===== src/rtl/rv32i_types.sv =====
// Shared RV32I type definitions: word/register aliases, opcodes and
// the stage-register payload structs used by ID/EX and EX/MEM.
package rv32i_types;

  localparam int unsigned XLEN      = 32;
  localparam int unsigned REG_IDX_W = 5;
  localparam int unsigned OPCODE_W  = 7;
  localparam int unsigned FUNCT3_W  = 3;

  typedef logic [XLEN-1:0]      rv32i_word;
  typedef logic [REG_IDX_W-1:0] rv32i_reg;

  typedef enum logic [OPCODE_W-1:0] {
    OP_LUI    = 7'b0110111,
    OP_AUIPC  = 7'b0010111,
    OP_JAL    = 7'b1101111,
    OP_JALR   = 7'b1100111,
    OP_BRANCH = 7'b1100011,
    OP_LOAD   = 7'b0000011,
    OP_STORE  = 7'b0100011,
    OP_IMM    = 7'b0010011,
    OP_REG    = 7'b0110011
  } rv32i_opcode;

  // Opcode is kept as raw bits so undecoded encodings pass through untouched.
  typedef struct packed {
    logic                valid;
    logic                load_reg;
    logic                mem_read;
    logic [OPCODE_W-1:0] opcode;
    logic [FUNCT3_W-1:0] funct3;
    rv32i_reg            rd;
    rv32i_reg            rs1;
    rv32i_reg            rs2;
  } idex_ctrl_t;

  typedef struct packed {
    rv32i_word pc;
    rv32i_word rs1_data;
    rv32i_word rs2_data;
    rv32i_word imm;
  } idex_data_t;

endpackage


===== src/rtl/load_use_detector.sv =====
// Flags a consumer in ID that reads the destination of a load sitting one
// stage ahead; x0 destinations never count.
module load_use_detector
  import rv32i_types::*;
(
  input  logic     id_valid,
  input  rv32i_reg id_rs1,
  input  rv32i_reg id_rs2,
  input  logic     id_uses_rs1,
  input  logic     id_uses_rs2,
  input  logic     ex_valid,
  input  logic     ex_mem_read,
  input  rv32i_reg ex_rd,
  output logic     haz_c
);

  logic rs1_match_c;
  logic rs2_match_c;
  logic producer_c;

  always_comb begin
    rs1_match_c = id_uses_rs1 && (id_rs1 == ex_rd);
    rs2_match_c = id_uses_rs2 && (id_rs2 == ex_rd);
    producer_c  = ex_valid && ex_mem_read && (ex_rd != '0);
    haz_c       = id_valid && producer_c && (rs1_match_c || rs2_match_c);
  end

endmodule


===== src/rtl/idex_stage_reg.sv =====
// ID/EX pipeline register with load-use bubble injection, flush squashing
// and saturating bubble/flush performance counters.
module idex_stage_reg
  import rv32i_types::*;
#(
  parameter int unsigned CNT_WIDTH = 32
) (
  input  logic                 clk,
  input  logic                 rst,
  input  logic                 stall_global,
  input  logic                 flush,
  input  logic                 id_valid,
  input  rv32i_word            id_pc,
  input  rv32i_word            id_rs1_data,
  input  rv32i_word            id_rs2_data,
  input  rv32i_word            id_imm,
  input  rv32i_reg             id_rs1,
  input  rv32i_reg             id_rs2,
  input  rv32i_reg             id_rd,
  input  logic                 id_uses_rs1,
  input  logic                 id_uses_rs2,
  input  logic [OPCODE_W-1:0]  id_opcode,
  input  logic [FUNCT3_W-1:0]  id_funct3,
  input  logic                 id_load_reg,
  input  logic                 id_mem_read,
  output logic                 hazard_stall,
  output logic                 idex_valid,
  output logic                 idex_load_reg,
  output logic                 idex_mem_read,
  output rv32i_word            idex_pc,
  output rv32i_word            idex_rs1_data,
  output rv32i_word            idex_rs2_data,
  output rv32i_word            idex_imm,
  output rv32i_reg             idex_rs1,
  output rv32i_reg             idex_rs2,
  output rv32i_reg             idex_rd,
  output logic [OPCODE_W-1:0]  idex_opcode,
  output logic [FUNCT3_W-1:0]  idex_funct3,
  output logic [CNT_WIDTH-1:0] bubble_count,
  output logic [CNT_WIDTH-1:0] flush_count
);

  idex_ctrl_t            ctrl_q,   ctrl_d;
  idex_data_t            data_q,   data_d;
  logic [CNT_WIDTH-1:0]  bubble_q, bubble_d;
  logic [CNT_WIDTH-1:0]  flush_q,  flush_d;
  logic                  haz_c;

  function automatic logic [CNT_WIDTH-1:0] sat_inc(input logic [CNT_WIDTH-1:0] v);
    return (&v) ? v : v + CNT_WIDTH'(1);
  endfunction

  load_use_detector u_load_use_detector (
    .id_valid    (id_valid),
    .id_rs1      (id_rs1),
    .id_rs2      (id_rs2),
    .id_uses_rs1 (id_uses_rs1),
    .id_uses_rs2 (id_uses_rs2),
    .ex_valid    (ctrl_q.valid),
    .ex_mem_read (ctrl_q.mem_read),
    .ex_rd       (ctrl_q.rd),
    .haz_c       (haz_c)
  );

  // A flush squashes the consumer anyway, so it must not also freeze IF/ID.
  assign hazard_stall = haz_c && !flush;

  // Next-state selection: global stall > flush > load-use bubble > capture.
  always_comb begin
    ctrl_d   = ctrl_q;
    data_d   = data_q;
    bubble_d = bubble_q;
    flush_d  = flush_q;
    if (!stall_global) begin
      if (flush) begin
        ctrl_d  = '0;
        data_d  = '0;
        flush_d = sat_inc(flush_q);
      end else if (haz_c) begin
        ctrl_d   = '0;
        data_d   = '0;
        bubble_d = sat_inc(bubble_q);
      end else begin
        ctrl_d.valid    = id_valid;
        ctrl_d.load_reg = id_valid && id_load_reg;
        ctrl_d.mem_read = id_valid && id_mem_read;
        ctrl_d.opcode   = id_opcode;
        ctrl_d.funct3   = id_funct3;
        ctrl_d.rd       = id_rd;
        ctrl_d.rs1      = id_rs1;
        ctrl_d.rs2      = id_rs2;
        data_d.pc       = id_pc;
        data_d.rs1_data = id_rs1_data;
        data_d.rs2_data = id_rs2_data;
        data_d.imm      = id_imm;
      end
    end
  end

  always_ff @(posedge clk or negedge rst) begin
    if (!rst) begin
      ctrl_q   <= '0;
      data_q   <= '0;
      bubble_q <= '0;
      flush_q  <= '0;
    end else begin
      ctrl_q   <= ctrl_d;
      data_q   <= data_d;
      bubble_q <= bubble_d;
      flush_q  <= flush_d;
    end
  end

  assign idex_valid    = ctrl_q.valid;
  assign idex_load_reg = ctrl_q.load_reg;
  assign idex_mem_read = ctrl_q.mem_read;
  assign idex_opcode   = ctrl_q.opcode;
  assign idex_funct3   = ctrl_q.funct3;
  assign idex_rd       = ctrl_q.rd;
  assign idex_rs1      = ctrl_q.rs1;
  assign idex_rs2      = ctrl_q.rs2;
  assign idex_pc       = data_q.pc;
  assign idex_rs1_data = data_q.rs1_data;
  assign idex_rs2_data = data_q.rs2_data;
  assign idex_imm      = data_q.imm;
  assign bubble_count  = bubble_q;
  assign flush_count   = flush_q;

endmodule


===== config.mk =====
export PLATFORM = ihp-sg13g2
export DESIGN_NAME = idex_stage_reg
export DESIGN_NICKNAME = d
export VERILOG_FILES = /design/src/rtl/rv32i_types.sv /design/src/rtl/load_use_detector.sv /design/src/rtl/idex_stage_reg.sv
export SDC_FILE = /design/constraint.sdc
export NUM_CORES = 1
export LEC_CHECK = 0
export BUFFER_PORTS_ARGS = -buffer_cell sg13g2_buf_2
export CORE_UTILIZATION = 25
export DETAILED_ROUTE_END_ITERATION = 7
export PLACE_DENSITY_LB_ADDON = 0.3
export SYNTH_ARGS = -nofsm -noshare
export SYNTH_HDL_FRONTEND = slang
export SYNTH_HIERARCHICAL = 1
export SYNTH_SLANG_ARGS = --single-unit

===== constraint.sdc =====
create_clock -name clk -period 2.7 [get_ports clk]
set_input_delay 0.27 -clock clk [delete_from_list [all_inputs] [get_ports clk]]
set_output_delay 0.27 -clock clk [all_outputs]
set_load 0.03 [all_outputs]

# [After elaboration in Yosys (flattened, before gate mapping)]
# Index checks and enable logic that the tools add are counted.
[op_classes] add_sub_neg=2 n_eq_ne=2 muxes=4 n_bitwise=4 n_reduce_logical=16
[ops] op="2-to-1 mux 128 bit" count=2
[ops] op="adder 32 x 1 -> 32 bit, second input constant" count=2
[ops] op="AND reduction 32 bit" count=2
[ops] op="2-to-1 mux 28 bit" count=2
[ops] op="== test 5 bit" count=2
[ops] op="logical AND 1 bit" count=9
[ops] op="nonzero test 5 bit" count=1
[ops] op="inverter 1 bit" count=4
[ops] op="AND reduction 4 bit" count=1
[ops] op="AND reduction 3 bit" count=1
[ops] op="logical NOT 1 bit" count=1
[ops] op="logical OR 1 bit" count=1
[totals] ff_bits=220 in_bits=162 elab_cells=42

# [Depth between registers and ports, before layout]
# Gate-level depths: netlist (run 1).
[depth] word_depth=6 ltp_mapped=10 mapped_depth_nobuf=8

# [Cells and area by module]
# The synthesis (run 1) kept the hierarchy.
[modules_own_cells] mod="idex_stage_reg" instances=1 cells_each=802 area_each_um2=16127.7 seq_area_each_um2=10777.5
[modules_own_cells] mod="load_use_detector" instances=1 cells_each=18 area_each_um2=246.8 seq_area_each_um2=0.0

# [Least setup slack after synthesis (run 1)]
# No wires, ideal clock.
[synth_path] path_type="register to register" startpoint="reg ctrl_q (netlist bit idex_rd[2])" endpoint="reg bubble_q[30], in the netlist bubble_count[30]" setup_time_ns=0.123 t_arrival_ns=1.438 t_required_ns=2.577 setup_slack_ns=1.140 path_stages_with_launch=10 path_buffers=1 period_less_slack_ns=1.560 path_cell_list="dfrbpq_1 xor2_1 nor4_2 nand3_1 a21oi_1 and2_1 nand3b_1 buf_2 nor3_1 mux2_1"
[synth_via] elab_chain_cells=5 elab_cells_between_ends=10 classes_between="eq/ne (2); reduce/logical (8)"
[synth_rtl] element="start: declaration" line_no="idex_stage_reg.sv:43" rtl="idex_ctrl_t ctrl_q, ctrl_d;"
[synth_rtl] element="start signal: assignment" line_no="idex_stage_reg.sv:107" rtl="ctrl_q <= ctrl_d;"
[synth_rtl] element="== test 5 bit (tied with other cells)" line_no="load_use_detector.sv:22" rtl="rs1_match_c = id_uses_rs1 && (id_rs1 == ex_rd);"
[synth_rtl] element="logical AND 1 bit (on tied branches)" line_no="load_use_detector.sv:22, load_use_detector.sv:23, load_use_detector.sv:24"
[synth_rtl] element="logical OR 1 bit / logical AND 1 bit (equally long branches)" line_no="load_use_detector.sv:25" rtl="haz_c = id_valid && producer_c && (rs1_match_c || rs2_match_c);"
[synth_rtl] element="logical AND 1 bit (*)" line_no="load_use_detector.sv:25"
[synth_rtl] element="via haz_c" line_no="idex_stage_reg.sv:47" rtl="logic haz_c;"
[synth_rtl] element="AND reduction 4 bit (no source line) (*)"
[synth_rtl] element="end signal: assignment" line_no="idex_stage_reg.sv:109" rtl="bubble_q <= bubble_d;"
[synth_rtl] element="end: declaration" line_no="idex_stage_reg.sv:45" rtl="logic [CNT_WIDTH-1:0] bubble_q, bubble_d;"
# The timed path passes the listed nets; every way through them passes the cells marked *.
# A chain may end at the register's enable or synchronous reset.

# [Final worst setup path (run 1)]
[layout_path] startpoint="reg ctrl_q (netlist bit idex_rd[2])" endpoint="reg data_q (netlist bit idex_pc[27])"
[layout_via] elab_chain_cells=6 elab_cells_between_ends=11 classes_between="eq/ne (2); mux (2); reduce/logical (7)"
[layout_rtl] element="== test 5 bit (tied with other cells)" line_no="load_use_detector.sv:22"
[layout_rtl] element="logical AND 1 bit (on tied branches)" line_no="load_use_detector.sv:22, load_use_detector.sv:23, load_use_detector.sv:24"
[layout_rtl] element="logical OR 1 bit / logical AND 1 bit (equally long branches)" line_no="load_use_detector.sv:25"
[layout_rtl] element="logical AND 1 bit (*)" line_no="load_use_detector.sv:25"
[layout_rtl] element="via haz_c" line_no="idex_stage_reg.sv:47"
[layout_rtl] element="2-to-1 mux 128 bit (*)" line_no="idex_stage_reg.sv:79" rtl="end else if (haz_c) begin"
[layout_rtl] element="2-to-1 mux 128 bit (*)" line_no="idex_stage_reg.sv:75" rtl="if (flush) begin"
[layout_rtl] element="end signal: assignment" line_no="idex_stage_reg.sv:108" rtl="data_q <= data_d;"
[layout_rtl] element="end: declaration" line_no="idex_stage_reg.sv:44" rtl="idex_data_t data_q, data_d;"
# Marks and branches as above.

==> results of run 1 <==
## through the flow
stage / std cells / hold slack [ns]
6_report: 1287 / 0.141
5_1_grt: 1287 / 0.102
4_1_cts: 1287 / 0.104
3_5_place_dp: 1253 / 0.282
3_3_place_gp: 1253 / 0.284
2_1_floorplan: 820 / 0.354
## metal layers
metal	vias up	GRT usage
Metal3	66	0.105
Metal1	3900	-
Metal4	0	0
Metal2	3515	0.154
Metal5	-	0
## how the worst min path moves through the flow
stage,depth (start not counted),slack [ns],endpoint
2_1_floorplan,1,0.35,bubble_count[3]
3_3_place_gp,1,0.28,flush_count[24]
3_5_place_dp,1,0.28,flush_count[13]
4_1_cts,3,0.10,idex_pc[14]
5_1_grt,3,0.10,idex_rs2_data[27]
6_report,3,0.14,idex_rs2_data[22]
## critical path: cells and delay by family, from the launching register on
family                 cells  cell delay, ns
flip-flops                 1            0.27
buffers and inverters      5            0.65
AO/OA/AOI/OAI              2            0.35
AND/OR/NAND/NOR            3            0.43
XOR/XNOR                   1            0.12
## power groups by stage
stage	combinational [uW]	sequential, uW	clock, uW
3_3_place_gp	742	4780	0
5_1_grt	794	4760	2720
2_1_floorplan	157	4960	0
6_report	739	4750	2560
4_1_cts	746	4750	2600
3_5_place_dp	745	4780	0
## synth_stat cells (all sizes together)
| library cell | instances |
|---|---|
| nand2b | 6 |
| nor3 | 18 |
| and3 | 3 |
| or3 | 1 |
| a21o | 1 |
| mux2 | 3 |
| buf | 46 |
| xnor2 | 43 |
| nand3b | 3 |
| or4 | 2 |
| xor2 | 23 |
| nor4 | 12 |
| nor2 | 13 |
| or2 | 1 |
| inv | 169 |
| a22oi | 157 |
| nand4 | 24 |
| nor2b | 2 |
| a21oi | 2 |
| and2 | 12 |
| o21ai | 9 |
| dfrbpq | 220 |
| nand3 | 21 |
| nand2 | 21 |
| and4 | 8 |
## layout make-up
type | instances | area (um^2) | area share
repair buffers | 479 | 4180 | 0.193
clock inverters | 1 | 10.9 | 0.000504
flip-flops and latches | 220 | 10800 | 0.499
multi-input cells | 385 | 4320 | 0.200
inverters | 169 | 920 | 0.0426
clock buffers | 33 | 1390 | 0.0643
## kinds of logic after synthesis
family	synth area share
DFF	0.658
and+or+nand+nor	0.0910
muxes	0.00332
xor gates and xnor gates	0.0585
AOI/OAI and AO/OA	0.111
buffers and inverters	0.0781
==> flow_metrics.env, run 1 <==
export IMPL_outcome="finished clean"
export IMPL_clock_sinks=220
export IMPL_fin_crit_ns=1.94
export IMPL_reg2reg_depth=11
export IMPL_worst_slew_pin_slew_ns=0.447
export IMPL_area_growth_pct=31.8
export IMPL_cts_resized=0
export IMPL_clk_pin_slew_ns=0.03
export IMPL_start_util=0.253
export IMPL_p_sw_uw=1490
export IMPL_syn_avg_cell_area_um2=20.0
export IMPL_worstHoldStart="id_rs2_data[22]"
export IMPL_wl_per_cell_um=33.2
export IMPL_globalplace_congestion=0.551
export IMPL_ys_seq_elements=220
export IMPL_place_area_um2=20200
export IMPL_power_uw=8050
export IMPL_core_um2=64700
export IMPL_start_kind="register"
export IMPL_drtIter0Drc=302
export IMPL_grt_pass1_wl_um=62500
export IMPL_first_global_vias=8230
export IMPL_relSlewSlack=0.822
export IMPL_end_kind="register"
export IMPL_metal4_length_um=698
export IMPL_die_area_um2=84700
export IMPL_grt_max_degree=9
export IMPL_fanout_violations=0
export IMPL_drive_gt1_frac=0.333
export IMPL_metal2_length_um=22500
export IMPL_swShare=0.185
export IMPL_dieWidth_um=291
export IMPL_num_rows=67
export IMPL_antenna_cells=0
export IMPL_cts_root_buf="buf_8"
export IMPL_fin_nets=1450
export IMPL_cp_startpoint="idex_rd[2]"
export IMPL_drc=0
export IMPL_report_final_slew_viol_count=0
export IMPL_final_core_utilization=0.334
export IMPL_ys_types=30
export IMPL_ios=383
export IMPL_hold_buffers=0
export IMPL_cts_buffers=33
export IMPL_cts_buffer_depth=3
export IMPL_internal_power_uw=6560
export IMPL_required_ns=2.89
export IMPL_tns_ns=0
export IMPL_clkPwrFrac=0.318
export IMPL_min_path_type="in2reg"
export IMPL_fin_ws_ns=0.761
export IMPL_synth_area_leaders="dfrbpq_1 66%, a22oi_1 10%, inv_1 5.6%"
export IMPL_cts_tree="built"
export IMPL_p_per_area_nw_per_um2=373
export IMPL_cpPeakStageDelay_ns=0.27
export IMPL_cp_max_fo=8
export IMPL_synthCells=820
export IMPL_regToRegSetupSlack_ns=0.76
export IMPL_path_cells="xor2_1 > nor4_2 > nand3_1 > a21oi_1 > nor3_1 > buf_2 > buf_1 > buf_1 > buf_1 > a22oi_1 > inv_1"
export IMPL_overflow=0
export IMPL_maxCapViolCount=0
export IMPL_crit_arrival_ns=2.13
export IMPL_endpoint="idex_pc[27]"
export IMPL_hold_viol_final=0
export IMPL_layout_commonest_cell="buf_2"
export IMPL_viasPerCell=5.81
export IMPL_nFillCells=4212
export IMPL_mostFrequentLayoutCells="386 x buf_2, 220 x dfrbpq_1, 169 x inv_1, 157 x a22oi_1, 93 x buf_1"
export IMPL_leakage_uw=2.82
export IMPL_ir_worst_vdd_mv=4.38
export IMPL_die_h_um=291
export IMPL_seqPwrFrac=0.590
export IMPL_tap_cells=0
export IMPL_r2r_start="idex_rd[2]"
export IMPL_netlist_top_cell_by_area="dfrbpq_1"
export IMPL_numPortBuffers=382
export IMPL_metal3_length_um=19600
export IMPL_routed_wl_um=42800
export IMPL_clock_latency_ns=0.31
export IMPL_fmax_ghz=0.516
export IMPL_skew_ns=0.00845
export IMPL_syn_area_um2=16400
export IMPL_track_usage=0.0638
export IMPL_yosys_warnings=4
export IMPL_seq_area_frac_synth=0.658
export IMPL_post_cts_repair_setup_buffers=0
export IMPL_p_comb_frac=0.092
export IMPL_vias=7481
export IMPL_setup_viol=0
export IMPL_r2r_end="idex_pc[27]"
export IMPL_dr_pass1_iters=4
export IMPL_top_layer="Metal4"
export IMPL_ctsHtreeMaxLevel=2
export IMPL_critPathKind="reg2reg"
export IMPL_place_ws_ns=0.605
export IMPL_finalInstanceArea_um2=21600
export IMPL_crit_top_cell="buf_1"
export IMPL_cpMaxStageDelayCell="dfrbpq_1"
export IMPL_ant_nets=0
export IMPL_synth_nets=982
export IMPL_rsz0062_at_grt="no"
export IMPL_period_share=0.718
export IMPL_antenna_found_initial=0
export IMPL_synth_top_area_frac=0.658
export IMPL_dp_hpwl_um=35600
No activity file was read; power rests on OpenSTA's default activity.
==> run 2: changes to the inputs <==
==> constraint.sdc (replaced) <==
create_clock -name clk -period 1.7 [get_ports clk]
set_input_delay 0.17 -clock clk [delete_from_list [all_inputs] [get_ports clk]]
set_output_delay 0.17 -clock clk [all_outputs]
set_load 0.03 [all_outputs]
==> flow_metrics.env, run 2 (synthesis gave the netlist of run 1 again) <==
export IMPL_outcome="finished clean"
export IMPL_fin_crit_ns=1.58
export IMPL_core_um2=64700
export IMPL_tap_cells=0
export IMPL_drc=0
export IMPL_overflow=0
export IMPL_antenna_cells=0
export IMPL_critPathKind="reg2out"
export IMPL_drtIter0Drc=278
export IMPL_routed_wl_um=44100
export IMPL_ant_nets=0
export IMPL_dr_pass1_iters=4
export IMPL_leakage_uw=2.79
export IMPL_min_path_type="in2reg"
export IMPL_maxCapViolCount=0
export IMPL_die_h_um=291
export IMPL_first_global_vias=8154
export IMPL_cp_max_fo=4
export IMPL_skew_ns=0.00835
export IMPL_layout_commonest_cell="buf_2"
export IMPL_placed_cells=1285
export IMPL_ir_worst_vdd_mv=7.03
export IMPL_rsz0062_at_grt="yes"
export IMPL_dp_hpwl_um=36100
export IMPL_ios=383
export IMPL_vias=7568
export IMPL_globalplace_congestion=0.556
export IMPL_p_per_area_nw_per_um2=579
export IMPL_clk_pin_slew_ns=0.03
export IMPL_place_area_um2=20600
export IMPL_drive_gt1_frac=0.356
export IMPL_cts_root_buf="buf_8"
export IMPL_fin_ws_ns=0.120
export IMPL_start_kind="register"
export IMPL_fanout_violations=0
export IMPL_end_kind="output pin"
export IMPL_cts_buffers=33
export IMPL_grt_max_degree=9
export IMPL_antenna_found_initial=0
export IMPL_viasPerCell=5.71
export IMPL_grt_pass1_wl_um=63800
export IMPL_dieWidth_um=291
export IMPL_power_uw=12800
export IMPL_setup_viol=0
export IMPL_wl_per_cell_um=33.3
export IMPL_clock_latency_ns=0.30
export IMPL_clock_sinks=220
export IMPL_fmax_ghz=0.633
export IMPL_required_ns=1.53
export IMPL_track_usage=0.0658
export IMPL_finalInstanceArea_um2=22200
export IMPL_tns_ns=0
export IMPL_numPortBuffers=382
export IMPL_final_cells=1326
export IMPL_report_final_slew_viol_count=0
export IMPL_hold_viol_final=0
export IMPL_cts_buffer_depth=3
export IMPL_area_growth_pct=35.3
export IMPL_ctsHtreeMaxLevel=2
export IMPL_period_share=0.929
export IMPL_worst_slew_pin_slew_ns=0.348
export IMPL_fin_nets=1489
export IMPL_cts_tree="built"
export IMPL_relSlewSlack=0.861
export IMPL_num_rows=67
export IMPL_place_ws_ns=-0.0597
export IMPL_mostFrequentLayoutCells="407 x buf_2, 216 x dfrbpq_1, 169 x inv_1, 157 x a22oi_1, 94 x buf_1"
export IMPL_start_util=0.253
export IMPL_die_area_um2=84700
export IMPL_crit_arrival_ns=1.41
==> run 2: power by group <==
part | internal [uW] | switching, uW
clock network | 2600 | 1480
logic | 463 | 761
registers | 7390 | 144
total | 10500 | 2390
==> run 2: cell type report <==
cell class / instances / area, um^2
fill: 4182 / 42500
sequential: 220 / 10800
timing repair buffer: 518 / 4690
multi-input combinational: 385 / 4370
clock buffer: 33 / 1390
inverter: 169 / 920
clock inverter: 1 / 10.9
==> run 2: path summary, 6_finish.rpt <==
path / startpoint / to / slack (ns) / cells after the start
worst max-delay path: idex_rd[3] / hazard_stall / 0.12 / 8
worst min-delay path: id_opcode[1] / idex_opcode[1] / 0.04 / 3
worst max register to register: idex_rd[3] / bubble_count[15] / 0.13 / 11
worst min register to register: flush_count[16] / flush_count[16] / 0.29 / 1
max in group asynchronous: rst / idex_pc[18] / 0.98 / 4
min in group asynchronous: rst / idex_rs2_data[28] / 0.17 / 1
==> run 2: timing repair <==
action                                  in CTS  in global routing
cloned                                       0                  0
gates resized for setup                      8                 12
pin swaps                                    3                  5
endpoints found under the setup margin      69                 20
setup buffers                                0                  3
endpoints found under the hold margin        2                  2
hold buffers                                 2                  2
==> run 2: worst max-delay path: stages (launching register included) <==
cell and delay [ns]:
dfrbpq_2 0.20, buf_8 0.08, xor2_1 0.11, nor4_2 0.15, nand3_1 0.12, a21oi_2 0.11, buf_2 0.11, nor2b_2 0.12
buf_8 0.10
==> run 2: routing by layer <==
metal   wire length (um)  global-route usage  vias to the layer above
Metal1                 -                   -                     3973
Metal2             23200               0.158                     3550
Metal3             20300               0.110                       45
Metal4               564                   0                        0
Metal5                 0                   0                        -
==> run 2: through the flow <==
stage | hold WS, ns | utilization
floorplan | 0.267 | -
finish | 0.0423 | 0.343
CTS | 0.00244 | 0.341
detailed placement | 0.286 | 0.318
global route | 0.0000305 | 0.343
global placement | 0.281 | 0.318
==> run 3: changes to the inputs <==
--- a/config.mk
+++ b/config.mk
@@ -5,10 +5,10 @@
 export SDC_FILE = /design/constraint.sdc
 export NUM_CORES = 1
 export LEC_CHECK = 0
-export BUFFER_PORTS_ARGS = -buffer_cell sg13g2_buf_2
+export BUFFER_PORTS_ARGS = -buffer_cell sg13g2_buf_1
 export CORE_UTILIZATION = 25
 export DETAILED_ROUTE_END_ITERATION = 7
-export PLACE_DENSITY_LB_ADDON = 0.3
+export PLACE_DENSITY = 0.44
 export SYNTH_ARGS = -nofsm -noshare
 export SYNTH_HDL_FRONTEND = slang
 export SYNTH_HIERARCHICAL = 1
==> flow_metrics.env, run 3 (synthesis gave the netlist of run 1 again) <==
export IMPL_fmax_ghz=0.635
export IMPL_ant_nets=0
export IMPL_p_comb_frac=0.087
export IMPL_cts_root_buf="buf_8"
export IMPL_dr_pass1_iters=4
export IMPL_path_cells="xor2_1 > nor4_2 > nand3_1 > a21oi_2 > and2_2 > nand3b_1 > buf_4 > nor3_2 > xor2_1"
export IMPL_first_global_vias=8350
export IMPL_holdPathStages=3
export IMPL_crit_top_cell="xor2_1"
export IMPL_maxCapViolCount=0
export IMPL_placed_cells=1271
export IMPL_start_kind="register"
export IMPL_antenna_cells=0
export IMPL_hold_end="idex_pc[7]"
export IMPL_setup_viol=0
export IMPL_grt_max_degree=9
export IMPL_core_um2=64700
export IMPL_period_share=0.926
export IMPL_reg2reg_depth=9
export IMPL_drc=0
export IMPL_rsz0062_at_grt="yes"
export IMPL_cts_tree="built"
export IMPL_worstHoldStart="id_pc[7]"
export IMPL_regToRegSetupSlack_ns=0.13
export IMPL_p_sw_uw=2390
export IMPL_ir_worst_vdd_mv=8.95
export IMPL_r2r_end="bubble_count[18]"
export IMPL_worst_slew_pin_slew_ns=0.354
export IMPL_required_ns=1.87
export IMPL_cts_buffers=33
export IMPL_drive_gt1_frac=0.0723
export IMPL_seqPwrFrac=0.591
export IMPL_cts_buffer_depth=3
export IMPL_end_kind="register"
export IMPL_relSlewSlack=0.859
export IMPL_grt_pass1_wl_um=64500
export IMPL_tap_cells=0
export IMPL_cpMaxStageDelayCell="dfrbpq_2"
export IMPL_num_rows=67
export IMPL_clk_pin_slew_ns=0.03
export IMPL_layout_commonest_cell="buf_1"
export IMPL_fanout_violations=0
export IMPL_cpPeakStageDelay_ns=0.20
export IMPL_report_final_slew_viol_count=0
export IMPL_ctsHtreeMaxLevel=2
export IMPL_die_area_um2=84700
export IMPL_critPathKind="reg2reg"
export IMPL_globalplace_congestion=0.563
export IMPL_min_path_type="in2reg"
export IMPL_routed_wl_um=43700
export IMPL_fin_nets=1491
export IMPL_die_h_um=291
export IMPL_dieWidth_um=291
export IMPL_mostFrequentLayoutCells="462 x buf_1, 216 x dfrbpq_1, 169 x inv_1, 157 x a22oi_1, 43 x xnor2_1"
export IMPL_hold_viol_final=0
export IMPL_viasPerCell=5.71
export IMPL_clkPwrFrac=0.322
export IMPL_clock_sinks=220
export IMPL_internal_power_uw=10400
export IMPL_clock_latency_ns=0.31
export IMPL_leakage_uw=2.80
export IMPL_area_growth_pct=32.4
export IMPL_ios=383
export IMPL_antenna_found_initial=0
export IMPL_numPortBuffers=382
export IMPL_fin_crit_ns=1.57
export IMPL_crit_arrival_ns=1.75
export IMPL_cp_startpoint="idex_rd[2]"
export IMPL_final_cells=1328
export IMPL_outcome="finished clean"
export IMPL_drtIter0Drc=257
export IMPL_wl_per_cell_um=32.9
export IMPL_dp_hpwl_um=36100
export IMPL_swShare=0.188
export IMPL_skew_ns=0.00908
export IMPL_r2r_start="idex_rd[2]"
export IMPL_power_uw=12700
export IMPL_start_util=0.253
export IMPL_tns_ns=0
export IMPL_vias=7577
export IMPL_cp_max_fo=7
export IMPL_p_per_area_nw_per_um2=588
export IMPL_overflow=0
export IMPL_track_usage=0.0663
run 3: cell count changes in the layout (fill, tap and decap cells not counted):
| cell | delta |
|---|---|
| and2_1 | -1 |
| and2_2 | +1 |
| buf_1 | +368 |
| buf_2 | -384 |
| buf_4 | +1 |
| buf_8 | -1 |
| dlygate4sd3_1 | +18 |
| nor3_1 | -7 |
| nor3_2 | +7 |
run 3: power by group through the flow:
| stage | combinational, uW | sequential, uW | clock (uW) |
|---|---|---|---|
| after floorplan | 250 | 7880 | 0 |
| after global placement | 1100 | 7590 | 0 |
| after detailed placement | 1090 | 7590 | 0 |
| after CTS | 1120 | 7530 | 4170 |
| after global routing | 1210 | 7560 | 4380 |
| final | 1110 | 7530 | 4100 |
run 3: worst max-delay path by stage:
stage	end	cells after the start	slack [ns]
4_1_cts	hazard_stall	7	0.008
3_5_place_dp	idex_rs2_data[0]	12	-0.07
2_1_floorplan	bubble_count[30]	9	0.14
6_report	bubble_count[18]	9	0.13
3_3_place_gp	idex_rs2_data[0]	12	-0.007
5_1_grt	bubble_count[29]	9	-0.02
run 3: per-layer routing:
metal,track usage,wire [um]
Metal2,0.159,23000
Metal3,0.111,20300
Metal4,0,443
Metal5,0,0
run 3: cell type report:
type / count / area (um^2)
flip-flops and latches: 220 / 10800
clock inverters: 1 / 10.9
fillers: 4205 / 43000
multi-input cells: 385 / 4420
inverters: 169 / 920
clock buffers: 33 / 1390
repair buffers: 520 / 4160
run 3: timing repair:
action / in CTS / in global routing
hold buffers: 14 / 8
setup buffers: 0 / 1
resized for setup: 5 / 30
endpoints found under the hold margin: 14 / 8
pin swaps: 2 / 7
setup endpoints to repair: 53 / 129
run 3: per-stage QoR:
stage	instance area (um^2)	utilization	setup slack, ns	hold slack (ns)
6_report	21700	0.335	0.126	0.0314
5_1_grt	21700	0.335	-0.0190	0.0000437
4_1_cts	21400	0.331	0.00828	0.000509
3_5_place_dp	19800	0.305	-0.0689	0.282
3_3_place_gp	19800	0.305	-0.00723	0.280
2_1_floorplan	16400	-	0.140	0.267
run 3: critical path, delay by kind of cell (launching register included):
| family | cells | cell delay (ns) |
|---|---|---|
| XOR/XNOR | 2 | 0.24 |
| AND/OR/NAND/NOR | 5 | 0.74 |
| flip-flops | 1 | 0.20 |
| AO/OA/AOI/OAI | 1 | 0.11 |
| buffers and inverters | 1 | 0.15 |
